**src/rtl/equal_prec_counter_if.sv**
```systemverilog
// Result handshake bundle between the equal-precision counter and the
// frequency-compute stage: valid/ready plus the latched measurement.
interface equal_prec_counter_if #(
   parameter int CNT_W = 32
);
   logic             valid;
   logic             ready;
   logic [CNT_W-1:0] nb_out;
   logic [CNT_W-1:0] nx_out;
   logic             ovf;
   logic             busy;

   // Counter side drives the result, consumer side drives ready.
   modport master (
      output valid,
      output nb_out,
      output nx_out,
      output ovf,
      output busy,
      input  ready
   );

   modport slave (
      input  valid,
      input  nb_out,
      input  nx_out,
      input  ovf,
      input  busy,
      output ready
   );
endinterface

```
**src/rtl/equal_prec_counter.sv**
```systemverilog
// Equal-precision counter for the digital frequency meter.
// While the real gate is open it counts reference-clock cycles (nb) and D_in
// rising edges (nx); on gate close both counts are latched and offered on a
// valid/ready handshake. Fx = Fclk * nx / nb. Counters saturate, never wrap.
module equal_prec_counter #(
   parameter int CNT_W = 32
) (
   input  logic                 clk,
   input  logic                 rst,
   input  logic                 i_d_in,
   input  logic                 i_realgate,
   equal_prec_counter_if.master res_if
);

   typedef enum logic [1:0] {
      ST_IDLE  = 2'd0,
      ST_COUNT = 2'd1,
      ST_HOLD  = 2'd2
   } state_t;

   localparam logic [CNT_W-1:0] CNT_ONE  = {{(CNT_W-1){1'b0}}, 1'b1};
   localparam logic [CNT_W-1:0] CNT_ZERO = {CNT_W{1'b0}};

   // Saturating increment: returns {saturated, value}; an all-ones input
   // with inc set stays all-ones and flags saturation.
   function automatic logic [CNT_W:0] sat_add(input logic [CNT_W-1:0] a,
                                              input logic             inc);
      logic [CNT_W:0] sum;
      sum = {1'b0, a} + {{CNT_W{1'b0}}, inc};
      if (sum[CNT_W]) begin
         sat_add = {1'b1, {CNT_W{1'b1}}};
      end else begin
         sat_add = sum;
      end
   endfunction

   // Synchronizer and edge-detect registers; both inputs get the same
   // 3-stage path so a gate edge and its D_in edge land in the same cycle.
   logic r_d_meta, r_d_sync, r_d_dly;
   logic r_g_meta, r_g_sync, r_g_dly;

   logic w_dx_pulse;
   logic w_g_rise;
   logic w_g_fall;

   state_t r_state;
   state_t w_state_nxt;

   logic [CNT_W-1:0] r_nb, r_nx, r_nb_out, r_nx_out;
   logic             r_ovf_int, r_ovf, r_valid, r_busy;

   logic [CNT_W-1:0] w_nb_nxt, w_nx_nxt, w_nb_out_nxt, w_nx_out_nxt;
   logic             w_ovf_int_nxt, w_ovf_nxt, w_valid_nxt, w_busy_nxt;

   logic [CNT_W:0]   w_nb_inc;
   logic [CNT_W:0]   w_nx_inc;

   assign w_dx_pulse = r_d_sync & ~r_d_dly;
   assign w_g_rise   = r_g_sync & ~r_g_dly;
   assign w_g_fall   = ~r_g_sync & r_g_dly;

   assign w_nb_inc = sat_add(r_nb, 1'b1);
   assign w_nx_inc = sat_add(r_nx, w_dx_pulse);

   // Bring D_in and the real gate into the clk domain and keep one delayed copy.
   always_ff @(posedge clk or posedge rst) begin
      if (rst) begin
         r_d_meta <= 1'b0;
         r_d_sync <= 1'b0;
         r_d_dly  <= 1'b0;
         r_g_meta <= 1'b0;
         r_g_sync <= 1'b0;
         r_g_dly  <= 1'b0;
      end else begin
         r_d_meta <= i_d_in;
         r_d_sync <= r_d_meta;
         r_d_dly  <= r_d_sync;
         r_g_meta <= i_realgate;
         r_g_sync <= r_g_meta;
         r_g_dly  <= r_g_sync;
      end
   end

   // State register.
   always_ff @(posedge clk or posedge rst) begin
      if (rst) begin
         r_state <= ST_IDLE;
      end else begin
         r_state <= w_state_nxt;
      end
   end

   // Next-state decision; gate rises seen while holding a result are dropped.
   always_comb begin
      w_state_nxt = r_state;
      case (r_state)
         ST_IDLE: begin
            if (w_g_rise) begin
               w_state_nxt = ST_COUNT;
            end else begin
               w_state_nxt = ST_IDLE;
            end
         end
         ST_COUNT: begin
            if (w_g_fall) begin
               w_state_nxt = ST_HOLD;
            end else begin
               w_state_nxt = ST_COUNT;
            end
         end
         ST_HOLD: begin
            if (res_if.ready) begin
               w_state_nxt = ST_IDLE;
            end else begin
               w_state_nxt = ST_HOLD;
            end
         end
         default: begin
            w_state_nxt = ST_IDLE;
         end
      endcase
   end

   // Counter and result next values for each state.
   always_comb begin
      w_nb_nxt      = r_nb;
      w_nx_nxt      = r_nx;
      w_ovf_int_nxt = r_ovf_int;
      w_nb_out_nxt  = r_nb_out;
      w_nx_out_nxt  = r_nx_out;
      w_ovf_nxt     = r_ovf;
      w_valid_nxt   = r_valid;
      case (r_state)
         ST_IDLE: begin
            if (w_g_rise) begin
               // The gate-open cycle is the first counted clock; the D_in
               // edge that opened the gate is not a whole period.
               w_nb_nxt      = CNT_ONE;
               w_nx_nxt      = CNT_ZERO;
               w_ovf_int_nxt = 1'b0;
            end else begin
               w_valid_nxt   = 1'b0;
            end
         end
         ST_COUNT: begin
            if (w_g_fall) begin
               // Closing edge completes the last period; nb is not bumped.
               w_nb_out_nxt = r_nb;
               w_nx_out_nxt = w_nx_inc[CNT_W-1:0];
               w_ovf_nxt    = r_ovf_int | w_nx_inc[CNT_W];
               w_valid_nxt  = 1'b1;
            end else if (r_g_sync) begin
               w_nb_nxt      = w_nb_inc[CNT_W-1:0];
               w_nx_nxt      = w_nx_inc[CNT_W-1:0];
               w_ovf_int_nxt = r_ovf_int | w_nb_inc[CNT_W] | w_nx_inc[CNT_W];
            end else begin
               w_valid_nxt   = 1'b0;
            end
         end
         ST_HOLD: begin
            if (res_if.ready) begin
               w_valid_nxt = 1'b0;
            end else begin
               w_valid_nxt = 1'b1;
            end
         end
         default: begin
            w_valid_nxt = 1'b0;
         end
      endcase
      w_busy_nxt = (w_state_nxt == ST_COUNT);
   end

   // Counters and registered result outputs.
   always_ff @(posedge clk or posedge rst) begin
      if (rst) begin
         r_nb      <= CNT_ZERO;
         r_nx      <= CNT_ZERO;
         r_ovf_int <= 1'b0;
         r_nb_out  <= CNT_ZERO;
         r_nx_out  <= CNT_ZERO;
         r_ovf     <= 1'b0;
         r_valid   <= 1'b0;
         r_busy    <= 1'b0;
      end else begin
         r_nb      <= w_nb_nxt;
         r_nx      <= w_nx_nxt;
         r_ovf_int <= w_ovf_int_nxt;
         r_nb_out  <= w_nb_out_nxt;
         r_nx_out  <= w_nx_out_nxt;
         r_ovf     <= w_ovf_nxt;
         r_valid   <= w_valid_nxt;
         r_busy    <= w_busy_nxt;
      end
   end

   assign res_if.valid  = r_valid;
   assign res_if.nb_out = r_nb_out;
   assign res_if.nx_out = r_nx_out;
   assign res_if.ovf    = r_ovf;
   assign res_if.busy   = r_busy;

endmodule
```
**src/flat_wrapper.sv**
```systemverilog
// flat-port wrapper written by rule: the top's interface ports become plain ports
module equal_prec_counter_flat 
#(
   parameter int CNT_W = 32
)
  (clk, rst, i_d_in, i_realgate, res_if_valid, res_if_nb_out, res_if_nx_out, res_if_ovf, res_if_busy, res_if_ready);
  equal_prec_counter_if #(.CNT_W(CNT_W)) res_if_i ();
  input  logic clk;
  input  logic rst;
  input  logic i_d_in;
  input  logic i_realgate;
  output wire logic [$bits(res_if_i.valid)-1:0] res_if_valid;
  output wire logic [$bits(res_if_i.nb_out)-1:0] res_if_nb_out;
  output wire logic [$bits(res_if_i.nx_out)-1:0] res_if_nx_out;
  output wire logic [$bits(res_if_i.ovf)-1:0] res_if_ovf;
  output wire logic [$bits(res_if_i.busy)-1:0] res_if_busy;
  input wire logic [$bits(res_if_i.ready)-1:0] res_if_ready;
  assign res_if_valid = res_if_i.valid;
  assign res_if_nb_out = res_if_i.nb_out;
  assign res_if_nx_out = res_if_i.nx_out;
  assign res_if_ovf = res_if_i.ovf;
  assign res_if_busy = res_if_i.busy;
  assign res_if_i.ready = res_if_ready;
  equal_prec_counter #(.CNT_W(CNT_W)) u_core (.clk(clk), .rst(rst), .i_d_in(i_d_in), .i_realgate(i_realgate), .res_if(res_if_i));
endmodule
```
**config.mk**
```make
export PLATFORM = ihp-sg13g2
export DESIGN_NAME = equal_prec_counter_flat
export DESIGN_NICKNAME = d
export VERILOG_FILES = /design/src/rtl/equal_prec_counter_if.sv /design/src/rtl/equal_prec_counter.sv /design/src/flat_wrapper.sv
export SDC_FILE = /design/constraint.sdc
export NUM_CORES = 1
export LEC_CHECK = 0
export BUFFER_PORTS_ARGS = -buffer_cell sg13g2_buf_4
export CORE_ASPECT_RATIO = 0.7
export CORE_MARGIN = 30
export CORE_UTILIZATION = 55
export DETAILED_ROUTE_END_ITERATION = 6
export GPL_TIMING_DRIVEN = 0
export HOLD_SLACK_MARGIN = 0.06
export PLACE_DENSITY = 0.87
export SLEW_MARGIN = 15
export SYNTH_ARGS = -nofsm -noshare
export SYNTH_HDL_FRONTEND = slang
export SYNTH_SLANG_ARGS = --single-unit
```
**constraint.sdc**
```tcl
create_clock -name clk -period 3.6 [get_ports clk]
set_clock_uncertainty 0.15 [all_clocks]
set_input_delay 0.36 -clock clk [delete_from_list [all_inputs] [get_ports clk]]
set_output_delay 0.36 -clock clk [all_outputs]
set_load 0.005 [all_outputs]
```
**Word level (Yosys, flattened, before mapping)**

Cells that the tools add are included.

- Register bits: 140
- Output and inout port bits: 67
- Word-level logic and storage cells: 62

- Add/sub/neg operators: 2
- Equal/unequal tests: 8
- Muxes and demuxes: 23
- Bitwise operators: 9
- Reduce and logical (&&, ||, !) cells: 5

Operators by type and width:

| kind | count |
|---|---|
| two-way mux 32 bit | 6 |
| case mux 32 bit (2 select lines) | 2 |
| two-way mux 33 bit | 2 |
| adder 32 x 1 -> 33 bit | 1 |
| adder 32 x 1 -> 33 bit (second input constant) | 1 |
| two-way mux 1 bit | 8 |
| case mux 2 bit (3 select lines) | 1 |
| equality test 2 x 1 -> 1 bit (second input constant) | 2 |
| two-way mux 2 bit | 2 |
| != test 2 x 1 -> 1 bit (second input constant) | 2 |
| != test 2 bit (second input constant) | 2 |
| AND reduction 2 bit | 2 |
| AND reduction 4 bit | 1 |
| bitwise AND 1 bit | 3 |
| != test 3 bit (second input constant) | 1 |
| NOT 1 bit | 3 |
| bitwise OR 1 bit | 3 |
| case mux 1 bit (3 select lines) | 1 |
| equality test 2 bit (second input constant) | 1 |
| zero test 2 bit | 1 |
| case mux 1 bit (2 select lines) | 1 |
| nonzero test 2 bit | 1 |

**Logic depth before layout (Yosys ltp)**

Gate-level depths: netlist of the first run.

- Depth after elaboration: 8
- Gate-level depth with buffers: 11
- Mapped depth without buffers: 6

**Worst setup path after synthesis of the first run**

No wires, ideal clock.

- Kind: register to register
- From: register u_core.r_nx[2]
- To: register u_core.r_nx_out[30], in the netlist u_core.res_if.nx_out[30]
- Setup time: 123 ps
- Arrival: 1,353 ps
- Setup slack: 1,974 ps
- Cell stages (with the launch flop): 9
- Buffers on the path: 2
- Period minus slack after synthesis: 1,626 ps
- Cell sequence: dfrbpq_1 > buf_8 > nand3_1 > nor4_2 > and4_1 > and4_1 > buf_1 > and4_1 > nor3_1

- Word-level cells in the longest chain between the ends: 2

RTL lines:

| item | line | RTL |
|---|---|---|
| from (decl) | equal_prec_counter.sv:49 | `logic [CNT_W-1:0] r_nb, r_nx, r_nb_out, r_nx_out;` |
| from (signal assigned) | equal_prec_counter.sv:187 | `r_nx <= w_nx_nxt;` |
| adder 32 x 1 -> 33 bit | equal_prec_counter.sv:29 | `sum = {1'b0, a} + {{CNT_W{1'b0}}, inc};` |
| two-way mux 33 bit | equal_prec_counter.sv:30 | `if (sum[CNT_W]) begin` |
| to (signal assigned) | equal_prec_counter.sv:190 | `r_nx_out <= w_nx_out_nxt;` |
| to (decl) | equal_prec_counter.sv:49 |  |

No other way between the ends.
A chain may end at the register's enable or synchronous reset.

**Worst setup path after layout of the first run**

- From: register u_core.r_nx[2]
- To: register u_core.r_nx_out[5], in the netlist u_core.res_if.nx_out[5]

The elaborated chain is that of the path after synthesis.

==> results of run 1 <==
[layout by cell type, fill, tap and decap left out, types with 21 or more instances in the layout]
cell type | synthesis | layout
a21oi_1 | 63 | 63
and2_1 | 21 | 21
buf_1 | 45 | 97
buf_4 | 5 | 76
buf_8 | 1 | 34
dfrbpq_1 | 139 | 139
inv_1 | 35 | 46
mux2_1 | 38 | 38
nand3_1 | 25 | 25
nor2_1 | 42 | 42
nor3_1 | 33 | 33
o21ai_1 | 45 | 45
[final cells by class]
cell class              count  area (µm²)
repair buffers            128        1490
clock buffers              49        1500
plain buffers              56         468
flip-flops and latches    139        6810
fillers                   908        6250
multi-input cells         421        4530
clock inverters            11        59.9
inverters                  35         191
[flip-flops by register name, summed over array words and instances, names as in the netlist, 2 cells and up]
signal and count:
u_core.res_if.nb_out 32, u_core.r_state 2, u_core.r_nb 32, u_core.r_nx 32, u_core.res_if.nx_out 32
[power by group through the flow]
stage | sequential [W] | clock (W) | combinational [W]
final | 0.00230 | 0.00189 | 0.000342
after global routing | 0.00230 | 0.00197 | 0.000374
after CTS | 0.00230 | 0.00190 | 0.000347
after detailed placement | 0.00231 | 0 | 0.000342
after global placement | 0.00232 | 0 | 0.000308
after floorplan | 0.00231 | 0 | 0.000136
[timing repair]
| item | in CTS | in global routing |
|---|---|---|
| hold buffers | 5 | 0 |
| endpoints found under the hold margin | 5 | 0 |
| setup buffers | 0 | 0 |
[cells by family after synthesis]
logic type,Yosys count,share of synthesized area (%)
and+or+nand+nor,213,17.1
DFF,139,56.7
buffers and inverters,91,5.49
muxes,38,5.75
AOI/OAI and AO/OA,152,12.8
xor gates and xnor gates,18,2.18
[metrics by stage]
step / cells / area (µm²) / utilization (%) / power, W / hold slack, ns
6_report: 839 / 15100 / 70.6 / 0.00453 / 0.0824
5_1_grt: 839 / 15100 / 70.6 / 0.00465 / 0.0940
4_1_cts: 839 / 15100 / 70.6 / 0.00454 / 0.0848
3_5_place_dp: 774 / 13400 / 62.9 / 0.00265 / 0.0350
3_3_place_gp: 722 / 13000 / 61.2 / 0.00263 / 0.0354
2_1_floorplan: 651 / 12000 / - / 0.00244 / 0.0336
[worst max path at each step]
stage	startpoint	end	slack [ns]	cells past startpoint
2_1_floorplan	rst	u_core.r_d_dly	0.51	1
3_3_place_gp	rst	u_core.res_if.nx_out[21]	-0.28	2
3_5_place_dp	u_core.r_nx[2]	u_core.res_if.nx_out[3]	1.25	11
4_1_cts	u_core.r_nx[2]	u_core.res_if.nx_out[10]	1.19	11
5_1_grt	u_core.r_nx[0]	u_core.res_if.nx_out[5]	1.0	11
6_report	u_core.r_nx[2]	u_core.res_if.nx_out[5]	1.14	11
[metal layers]
metal	up-vias	part of all wire [%]
Metal1	2804	-
Metal2	2733	47
Metal3	339	45
Metal4	10	7.3
Metal5	-	0.18
==> results.tsv, run 1 <==
stage	metric	value	unit
outcome	status	finished, violations left	
outcome	violations	max-fanout violations	
timing	grt_setup_unrepaired	no	
min_path	min_path_cells	0	
clocking	cts_made_buffers	49	
timing	setup-violations-final	0	
drt	drc	0	
grt	top_usage_layer	Metal2	
grt	use_metal2	20.6	%
clocking	clock-sinks	139	
drt	wl_metal2	13200	µm
yosys	ys_ff_latch	139	
setup_path	critPathRequiredTime	3.69	ns
grt	grt_max_degree	17	
drt	wirelength	27900	µm
timing	layout_setup_ws	1.14	ns
grt	use_metal3	14.1	%
power	vdd_ir_drop_max	12700	µV
floorplan	dieArea	43400	µm²
setup_path	slowest_stage	nor4_2	
drt	drtIter0Drc	357	
placement	place_ws	1.25	ns
cells_and_area	antenna_cells	0	
timing	min_period	2.46	ns
min_path	hold_path.class	reg -> reg	
floorplan	ios	72	
setup_path	rr_startpoint	u_core.r_nx[2]	
setup_path	cp_data_arrival_time	2.55	ns
setup_path	regToRegEndpoint	u_core.res_if.nx_out[5]	
clocking	cts_tree	built	
floorplan	num_rows	32	
floorplan	die_width	237	µm
drt	via_count	5886	
yosys	synth_area_leaders	dfrbpq_1 (57%), mux2_1 (5.7%), a21oi_1 (4.8%), o21ai_1 (3.4%), buf_1 (2.7%)	
yosys	synth_cell_types	32	
setup_path	crit_buf_inv	5	
clocking	clockRootBuffer	buf_8	
setup_path	cp_cell_sequence	buf_8 > nand3_1 > nor4_2 > and4_1 > buf_4 > buf_1 > nand2_2 > buf_4 > buf_1 > o21ai_1 > mux2_1	
power	p_sw	0.000794	W
drt	firstDrtPassIters	4	
floorplan	initial_core_util	56.3	%
timing	finalHoldViolations	0	
yosys	synth.most_common_cell	dfrbpq_1	
cells_and_area	drive_gt1_share	16.3	%
grt	overflow	0	
setup_path	path_max_fanout	8	
power	power_density	301	nW/µm²
yosys	postSynthAreaPerCell	18.4	µm²
yosys	yosysTopAreaCellShare	56.7	%
power	p_leak	517	nW
timing	post-route-period-util	68.4	%
clocking	clkTransAtPathRegs	0.03	ns
yosys	netlist_area	12000	µm²
clocking	clk_latency	0.39	ns
yosys	syn_nets	656	
yosys	syn_inst	651	
timing	tightest_slew	0.524	ns
yosys	synth_top_area_cell	dfrbpq_1	
drt	post_drt_via_cell_ratio	7.02	
cells_and_area	area_growth	25.4	%
setup_path	crit_path_end_kind	flip-flop	
yosys	synth_common_cells	dfrbpq_1 (139), a21oi_1 (63), buf_1 (45), o21ai_1 (45), nor2_1 (42)	
power	swShare	17.5	%
min_path	min_to	u_core.r_d_dly	
power	p_int	0.00374	W
placement	hpwl	20300	µm
grt	grt_pass1_wl	42600	µm
floorplan	core_area	21300	µm²
yosys	ys.flop_type	dfrbpq_1	
setup_path	critPathTopFamily	simple AND/OR/NAND/NOR gates	
floorplan	tap-cell-count	0	
grt	globalRoutemetal4Util	0.552	%
power	seqPwrFrac	50.7	%
grt	grt_pass1_vias	5880	
setup_path	slowest_delay	0.43	ns
clocking	cts_buffer_depth	3	
clocking	post_cts_resized	0	
min_path	hp-start	u_core.r_d_sync	
setup_path	rrSetupSlack	1.14	ns
run	maxCapViolCount	0	
timing	drv_slew	0	
drt	wl_metal4	2040	µm
drt	metal3_length	12700	µm
placement	gp_congestion	0.498	
setup_path	startpoint_type	flip-flop	
timing	fmax	406	MHz
power	power_frac_comb	7.5	%
yosys	ys_warn_count	1	
floorplan	die_y	184	µm
power	p_clk_share	41.8	%
yosys	ys_seq_area_share	56.7	%
setup_path	rr_worst_depth	11	
drt	routedWlPerCell	33.3	µm
timing	drv_fanout	1	
drt	drtAntennaViolNets	0	
clocking	htreeDepth	5	
placement	numPortBuffers	71	
timing	relSlewSlack	79.1	%
grt	grt_antenna_before_repair	0	
timing	fin_tns_setup	0	ns
grt	grt.total_usage	8.66	%
setup_path	worstSetupPathType	reg -> reg	
cells_and_area	fin_nets	835	
No activity file was read; power rests on OpenSTA's default activity.
==> run 2: changes to the inputs <==
--- a/config.mk
+++ b/config.mk
@@ -8,7 +8,7 @@
 export BUFFER_PORTS_ARGS = -buffer_cell sg13g2_buf_4
 export CORE_ASPECT_RATIO = 0.7
 export CORE_MARGIN = 30
-export CORE_UTILIZATION = 55
+export CORE_UTILIZATION = 53
 export DETAILED_ROUTE_END_ITERATION = 6
 export GPL_TIMING_DRIVEN = 0
 export HOLD_SLACK_MARGIN = 0.06
==> constraint.sdc (replaced) <==
create_clock -name clk -period 2.23 [get_ports clk]
set_clock_uncertainty 0.15 [all_clocks]
set_input_delay 0.223 -clock clk [delete_from_list [all_inputs] [get_ports clk]]
set_output_delay 0.223 -clock clk [all_outputs]
set_load 0.005 [all_outputs]
==> run 2 against run 1 <==
The flow still finishes with violations (max-fanout violations). Flip-flop and latch count stayed put. Critical path depth is 1 higher. Setup slack worse by 1.1 ns. First-iteration DRC count is 35% higher. Critical endpoint is now u_core.res_if.nx_out[9].
==> results.tsv, run 2 (synthesized netlist as in run 1, its figures left out) <==
stage	metric	value	unit	change
timing	whs	0.0786	ns	-0.00376 ns
placement	placedCellCount	776		+0.26%
setup_path	slowest_delay	0.27	ns	-0.16 ns
placement	hpwl	20300	µm	-0.27%
setup_path	crit_path_end_kind	flip-flop		
power	power_density	483	nW/µm²	+60%
setup_path	cp_cell_sequence	buf_8 > nand3_1 > nor4_2 > buf_2 > nand4_1 > buf_4 > nor2_2 > buf_2 > nor2_2 > buf_4 > buf_1 > a22oi_1		
setup_path	critPathTopFamily	buffers and inverters		
power	vdd_ir_drop_max	4860	µV	-62%
cells_and_area	antenna_cells	0		unchanged
timing	grt_setup_unrepaired	no		
timing	finalHoldViolations	0		unchanged
timing	layout_setup_ws	0.0849	ns	-1.05 ns
floorplan	tap-cell-count	0		unchanged
floorplan	core_area	22400	µm²	+5.1%
timing	post-route-period-util	96.2	%	+28 points
floorplan	die_y	186	µm	+1.3%
floorplan	ios	72		unchanged
run	maxCapViolCount	0		unchanged
grt	grt.total_usage	8.22	%	-0.44 points
cells_and_area	final_cells	849		+1.2%
drt	via_count	6081		+3.3%
drt	firstDrtPassIters	4		unchanged
cells_and_area	drive_gt1_share	17.2	%	+0.87 points
clocking	clock-sinks	139		unchanged
floorplan	num_rows	33		+3.1%
setup_path	startpoint_type	flip-flop		
floorplan	initial_core_util	53.6	%	-2.7 points
clocking	clockRootBuffer	buf_8		
power	p_total	0.00732	W	+61%
placement	numPortBuffers	71		unchanged
grt	grt_pass1_wl	42500	µm	-0.29%
outcome	status	finished, violations left		
placement	gp_congestion	0.504		+1.2%
cells_and_area	final_common_cell	dfrbpq_1		
drt	drc	0		unchanged
clocking	cts_tree	built		
timing	fmax	466	MHz	+15%
setup_path	cp_data_arrival_time	2.21	ns	-0.34 ns
timing	drv_fanout	1		unchanged
clocking	clkTransAtPathRegs	0.03	ns	about the same
timing	setup-violations-final	0		unchanged
outcome	violations	max-fanout violations		
drt	routedWlPerCell	33.1	µm	-0.66%
drt	post_drt_via_cell_ratio	7.16		+2.1%
clocking	clk_latency	0.36	ns	-0.03 ns
grt	grt_pass1_vias	6017		+2.3%
setup_path	crit_buf_inv	6		+1
clocking	cts_made_buffers	49		unchanged
setup_path	slowest_stage	nor4_2		
cells_and_area	fin_nets	845		+1.2%
power	p_leak	592	nW	+14%
floorplan	dieArea	44600	µm²	+2.7%
timing	relSlewSlack	86.8	%	+7.7 points
timing	min_period	2.15	ns	-0.317 ns
drt	wirelength	28100	µm	+0.52%
clocking	cts_buffer_depth	3		unchanged
floorplan	die_width	240	µm	+1.4%
timing	drv_slew	0		unchanged
timing	tightest_slew	0.331	ns	-0.193 ns
clocking	htreeDepth	5		unchanged
placement	place_ws	-0.102	ns	-1.35 ns
cells_and_area	final_cell_mix	dfrbpq_1 (139), buf_1 (102), buf_4 (76)		
setup_path	critPathRequiredTime	2.30	ns	-1.39 ns
grt	grt_max_degree	17		unchanged
cells_and_area	area_growth	26.3	%	
grt	grt_antenna_before_repair	0		unchanged
drt	drtAntennaViolNets	0		unchanged
setup_path	path_max_fanout	8		unchanged
cells_and_area	fillCellCount	923		+1.7%
drt	drtIter0Drc	483		+35%
grt	overflow	0		unchanged
min_path	hold_path.class	reg -> reg		
setup_path	worstSetupPathType	reg -> reg		
[run 2: cell types whose count changed in the layout (fill, tap and decap cells not counted)]
cell | previous run | this run
nor2_1 | 42 | 41
nand2_2 | 2 | 3
nand2_1 | 16 | 15
buf_2 | 5 | 10
nor4_2 | 2 | 3
buf_1 | 97 | 102
nor2_2 | 2 | 3
nor4_1 | 3 | 2
inv_2 | 0 | 1
inv_1 | 46 | 45
[run 2: routing by layer]
| metal | global-route usage (%) | routed length (µm) | vias to the layer above |
|---|---|---|---|
| Metal1 | - | - | 2813 |
| Metal2 | 20.1 | 13300 | 2845 |
| Metal3 | 12.9 | 12400 | 405 |
| Metal4 | 0.666 | 2230 | 18 |
| Metal5 | 0.0923 | 200 | - |
[run 2: path summary, 6_finish.rpt]
path | start | depth (start not counted) | slack [ns] | to
max in group asynchronous | rst | 5 | 1.25 | u_core.r_nx[9]
worst max register to register | u_core.r_nx[2] | 12 | 0.08 | u_core.res_if.nx_out[9]
worst min register to register | u_core.r_d_sync | 0 | 0.08 | u_core.r_d_dly
worst min-delay path | u_core.r_d_sync | 0 | 0.08 | u_core.r_d_dly
min in group asynchronous | rst | 3 | 0.09 | u_core.res_if.nb_out[19]
worst max-delay path | u_core.r_nx[2] | 12 | 0.08 | u_core.res_if.nx_out[9]
[run 2: layout make-up]
type / instances / area (µm²) / area share (%)
Sequential cell: 139 / 6810 / 44.9
Multi-Input combinational cell: 421 / 4550 / 30.0
Timing Repair Buffer: 138 / 1570 / 10.4
Clock buffer: 49 / 1500 / 9.92
Buffer: 56 / 468 / 3.09
Inverter: 35 / 192 / 1.27
Clock inverter: 11 / 59.9 / 0.395
[run 2: timing repair]
action / in CTS / in global routing
setup buffers: 5 / 3
cloned: 0 / 0
resized for setup: 1 / 4
endpoints found under the hold margin: 6 / 0
pin swaps: 3 / 3
endpoints found under the setup margin: 11 / 16
hold buffers: 5 / 0
[run 2: per-stage QoR]
stage	utilization, %	cell area [µm²]	TNS, ns
final	67.7	15200	0
after CTS	67.5	15100	0
after detailed placement	59.9	13400	-0.498
after floorplan	-	12000	0
after global routing	67.7	15200	0
after global placement	58.2	13000	-1.54
[run 2: power by group]
part           total (W)  internal [W]  switching (W)
Sequential       0.00371       0.00362      0.0000868
Combinational   0.000557      0.000273       0.000284
Clock            0.00305       0.00214       0.000916
Total            0.00732       0.00603        0.00129
==> run 3: changes to the inputs <==
==> constraint.sdc (replaced) <==
create_clock -name clk -period 1.8 [get_ports clk]
set_clock_uncertainty 0.15 [all_clocks]
set_input_delay 0.18 -clock clk [delete_from_list [all_inputs] [get_ports clk]]
set_output_delay 0.18 -clock clk [all_outputs]
set_load 0.005 [all_outputs]
==> run 3 against run 2 <==
Sequential power is 24% higher. The flow finishes with violations (max-fanout violations, negative setup slack). Combinational power is 41% higher. Critical path depth is 1 higher. Register-to-register slack worse by 0.27 ns.
==> results.tsv, run 3 (synthesized netlist as in run 1, its figures left out) <==
stage	metric	value	unit	change
setup_path	rrSetupSlack	-0.18	ns	-0.27 ns
placement	hpwl	20300	µm	unchanged
clocking	cts_made_buffers	49		unchanged
timing	finalHoldViolations	0		unchanged
timing	drv_fanout	1		unchanged
min_path	hold_path.class	reg -> reg		
cells_and_area	drive_gt1_share	24.0	%	+6.9 points
floorplan	die_width	240	µm	unchanged
timing	fmax	504	MHz	+8.2%
drt	wl_metal2	15500	µm	+17%
timing	setup-violations-final	73		+73
clocking	clock-sinks	139		unchanged
cells_and_area	final_common_cell	dfrbpq_1		
clocking	cts_tree	built		
drt	metal3_length	14300	µm	+15%
timing	min_period	1.98	ns	-0.162 ns
outcome	status	finished, violations left		
floorplan	dieArea	44600	µm²	unchanged
timing	grt_setup_unrepaired	yes		
drt	wirelength	35300	µm	+26%
power	p_leak	565	nW	-4.6%
setup_path	startpoint_type	flip-flop		
min_path	min_to	u_core.r_d_dly		
timing	whs	0.0714	ns	-0.00715 ns
cells_and_area	postLayoutCoreUtil	71.9	%	+4.2 points
setup_path	crit_path_end_kind	flip-flop		
clocking	clockRootBuffer	buf_8		
setup_path	slowest_delay	0.22	ns	-0.05 ns
drt	post_drt_via_cell_ratio	7.78		+8.6%
run	maxCapViolCount	0		unchanged
grt	grt_antenna_before_repair	0		unchanged
cells_and_area	fin_area	16100	µm²	+6.2%
placement	numPortBuffers	71		unchanged
outcome	violations	max-fanout violations, negative setup slack		
timing	tightest_slew	0.308	ns	-0.0228 ns
min_path	min_path_cells	0		unchanged
drt	routed.top_layer	Metal5		
floorplan	initial_core_util	53.6	%	unchanged
floorplan	die_y	186	µm	unchanged
setup_path	regToRegEndpoint	u_core.r_nx[18]		
min_path	hp-start	u_core.r_d_sync		
timing	layout_setup_ws	-0.183	ns	-0.268 ns
setup_path	critPathRequiredTime	1.88	ns	-0.42 ns
placement	dpl-instance-area	13400	µm²	unchanged
clocking	clk_latency	0.37	ns	about the same
drt	via_count	6957		+14%
clocking	cts_buffer_depth	3		unchanged
placement	gp_congestion	0.504		unchanged
clocking	clkTransAtPathRegs	0.03	ns	about the same
cells_and_area	antenna_cells	0		unchanged
setup_path	worstSetupPathType	reg -> reg		
placement	placedCellCount	776		unchanged
cells_and_area	area_growth	34.1	%	
setup_path	cp_data_arrival_time	2.07	ns	-0.14 ns
setup_path	path_common_cell	buf_8		
grt	grt_pass1_wl	45000	µm	+6.0%
power	power_density	574	nW/µm²	+19%
drt	drtAntennaViolNets	0		unchanged
floorplan	num_rows	33		unchanged
grt	grt_max_degree	17		unchanged
clocking	htreeDepth	5		unchanged
timing	drv_slew	0		unchanged
timing	post-route-period-util	110	%	+14 points
floorplan	tap-cell-count	0		unchanged
drt	routedWlPerCell	39.5	µm	+19%
drt	wl_metal4	5190	µm	+130%
setup_path	path_max_fanout	6		-2
cells_and_area	fin_nets	890		+5.3%
power	vdd_ir_drop_max	10900	µV	+120%
grt	grt_pass1_vias	6144		+2.1%
grt	grt.total_usage	8.72	%	+0.50 points
setup_path	cp_cell_sequence	nand3_1 > nor4_2 > buf_2 > buf_8 > buf_8 > nand4_1 > buf_4 > buf_16 > o21ai_1 > buf_4 > buf_8 > o21ai_1 > nor2_1		
cells_and_area	final_cells	894		+5.3%
drt	firstDrtPassIters	5		+1
setup_path	slowest_stage	dfrbpq_2		
placement	place_ws	-0.532	ns	-0.430 ns
drt	drc	0		unchanged
drt	drtIter0Drc	774		+60%
setup_path	rr_startpoint	u_core.r_nx[1]		
floorplan	ios	72		unchanged
cells_and_area	final_cell_mix	dfrbpq_1 (132), buf_1 (115), buf_4 (82)		
timing	relSlewSlack	87.7	%	+0.91 points
grt	overflow	0		unchanged
floorplan	core_area	22400	µm²	unchanged
setup_path	rr_worst_depth	13		+1
-- run 3: cell types whose count changed in the layout (fill, tap and decap cells not counted), moves of 4 or more --
| cell | before | now |
|---|---|---|
| a21oi_2 | 0 | 8 |
| nor2_1 | 41 | 36 |
| buf_2 | 10 | 17 |
| nor3_2 | 0 | 10 |
| nor3_1 | 33 | 23 |
| buf_16 | 16 | 20 |
| dfrbpq_1 | 139 | 132 |
| buf_1 | 102 | 115 |
| buf_4 | 76 | 82 |
| buf_8 | 34 | 48 |
| dfrbpq_2 | 0 | 7 |
| nor2_2 | 3 | 8 |
| a21oi_1 | 63 | 55 |
-- run 3: per-layer routing --
metal	vias up	global-route usage (%)
Metal2	3221	21.7
Metal4	42	0.616
Metal1	2908	-
Metal5	-	0.0615
Metal3	786	13.5
-- run 3: per-stage QoR --
stage	power (W)	setup TNS, ns
after floorplan	0.00487	0
after global placement	0.00525	-56.72
after detailed placement	0.00530	-19.23
after CTS	0.00908	-0.0339
after global routing	0.00943	-8.67
final	0.00923	-5.31
-- run 3: report_power, final --
part	switching [W]	total [W]	internal, W
clock	0.00119	0.00384	0.00265
sequential	0.000119	0.00460	0.00449
combinational	0.000412	0.000788	0.000376
-- run 3: cell type report --
class / instances / area, µm²
Sequential cell: 139 / 6820
Buffer: 47 / 439
Multi-Input combinational cell: 421 / 4710
Timing Repair Buffer: 192 / 2370
Clock inverter: 11 / 59.9
Fill cell: 806 / 6300
Inverter: 35 / 192
Clock buffer: 49 / 1500
-- run 3: worst max-delay path by stage --
stage                                           to           start  cells past startpoint
final                              u_core.r_nx[18]  u_core.r_nx[1]                     13
after global routing               u_core.r_nx[18]  u_core.r_nx[1]                     13
after CTS                  u_core.res_if.nx_out[2]  u_core.r_nx[2]                     12
after detailed placement   u_core.res_if.nx_out[2]  u_core.r_nx[2]                     11
after global placement    u_core.res_if.nx_out[24]             rst                      2
after floorplan                     u_core.r_d_dly             rst                      1
-- run 3: worst max-delay path, delay by kind of cell, from the launching register on --
family | cells | cell delay, ns
flops | 1 | 0.22
simple gates | 4 | 0.53
compound gates | 2 | 0.19
buf+inv | 7 | 0.75
-- run 3: timing repair --
item                                   CTS  global route
setup buffers                           24            38
pin swaps                               13            33
endpoints found under the hold margin    7             0
cloned                                   0             0
setup endpoints to repair               93           107
resized for setup                       37            74
hold buffers                             6             0
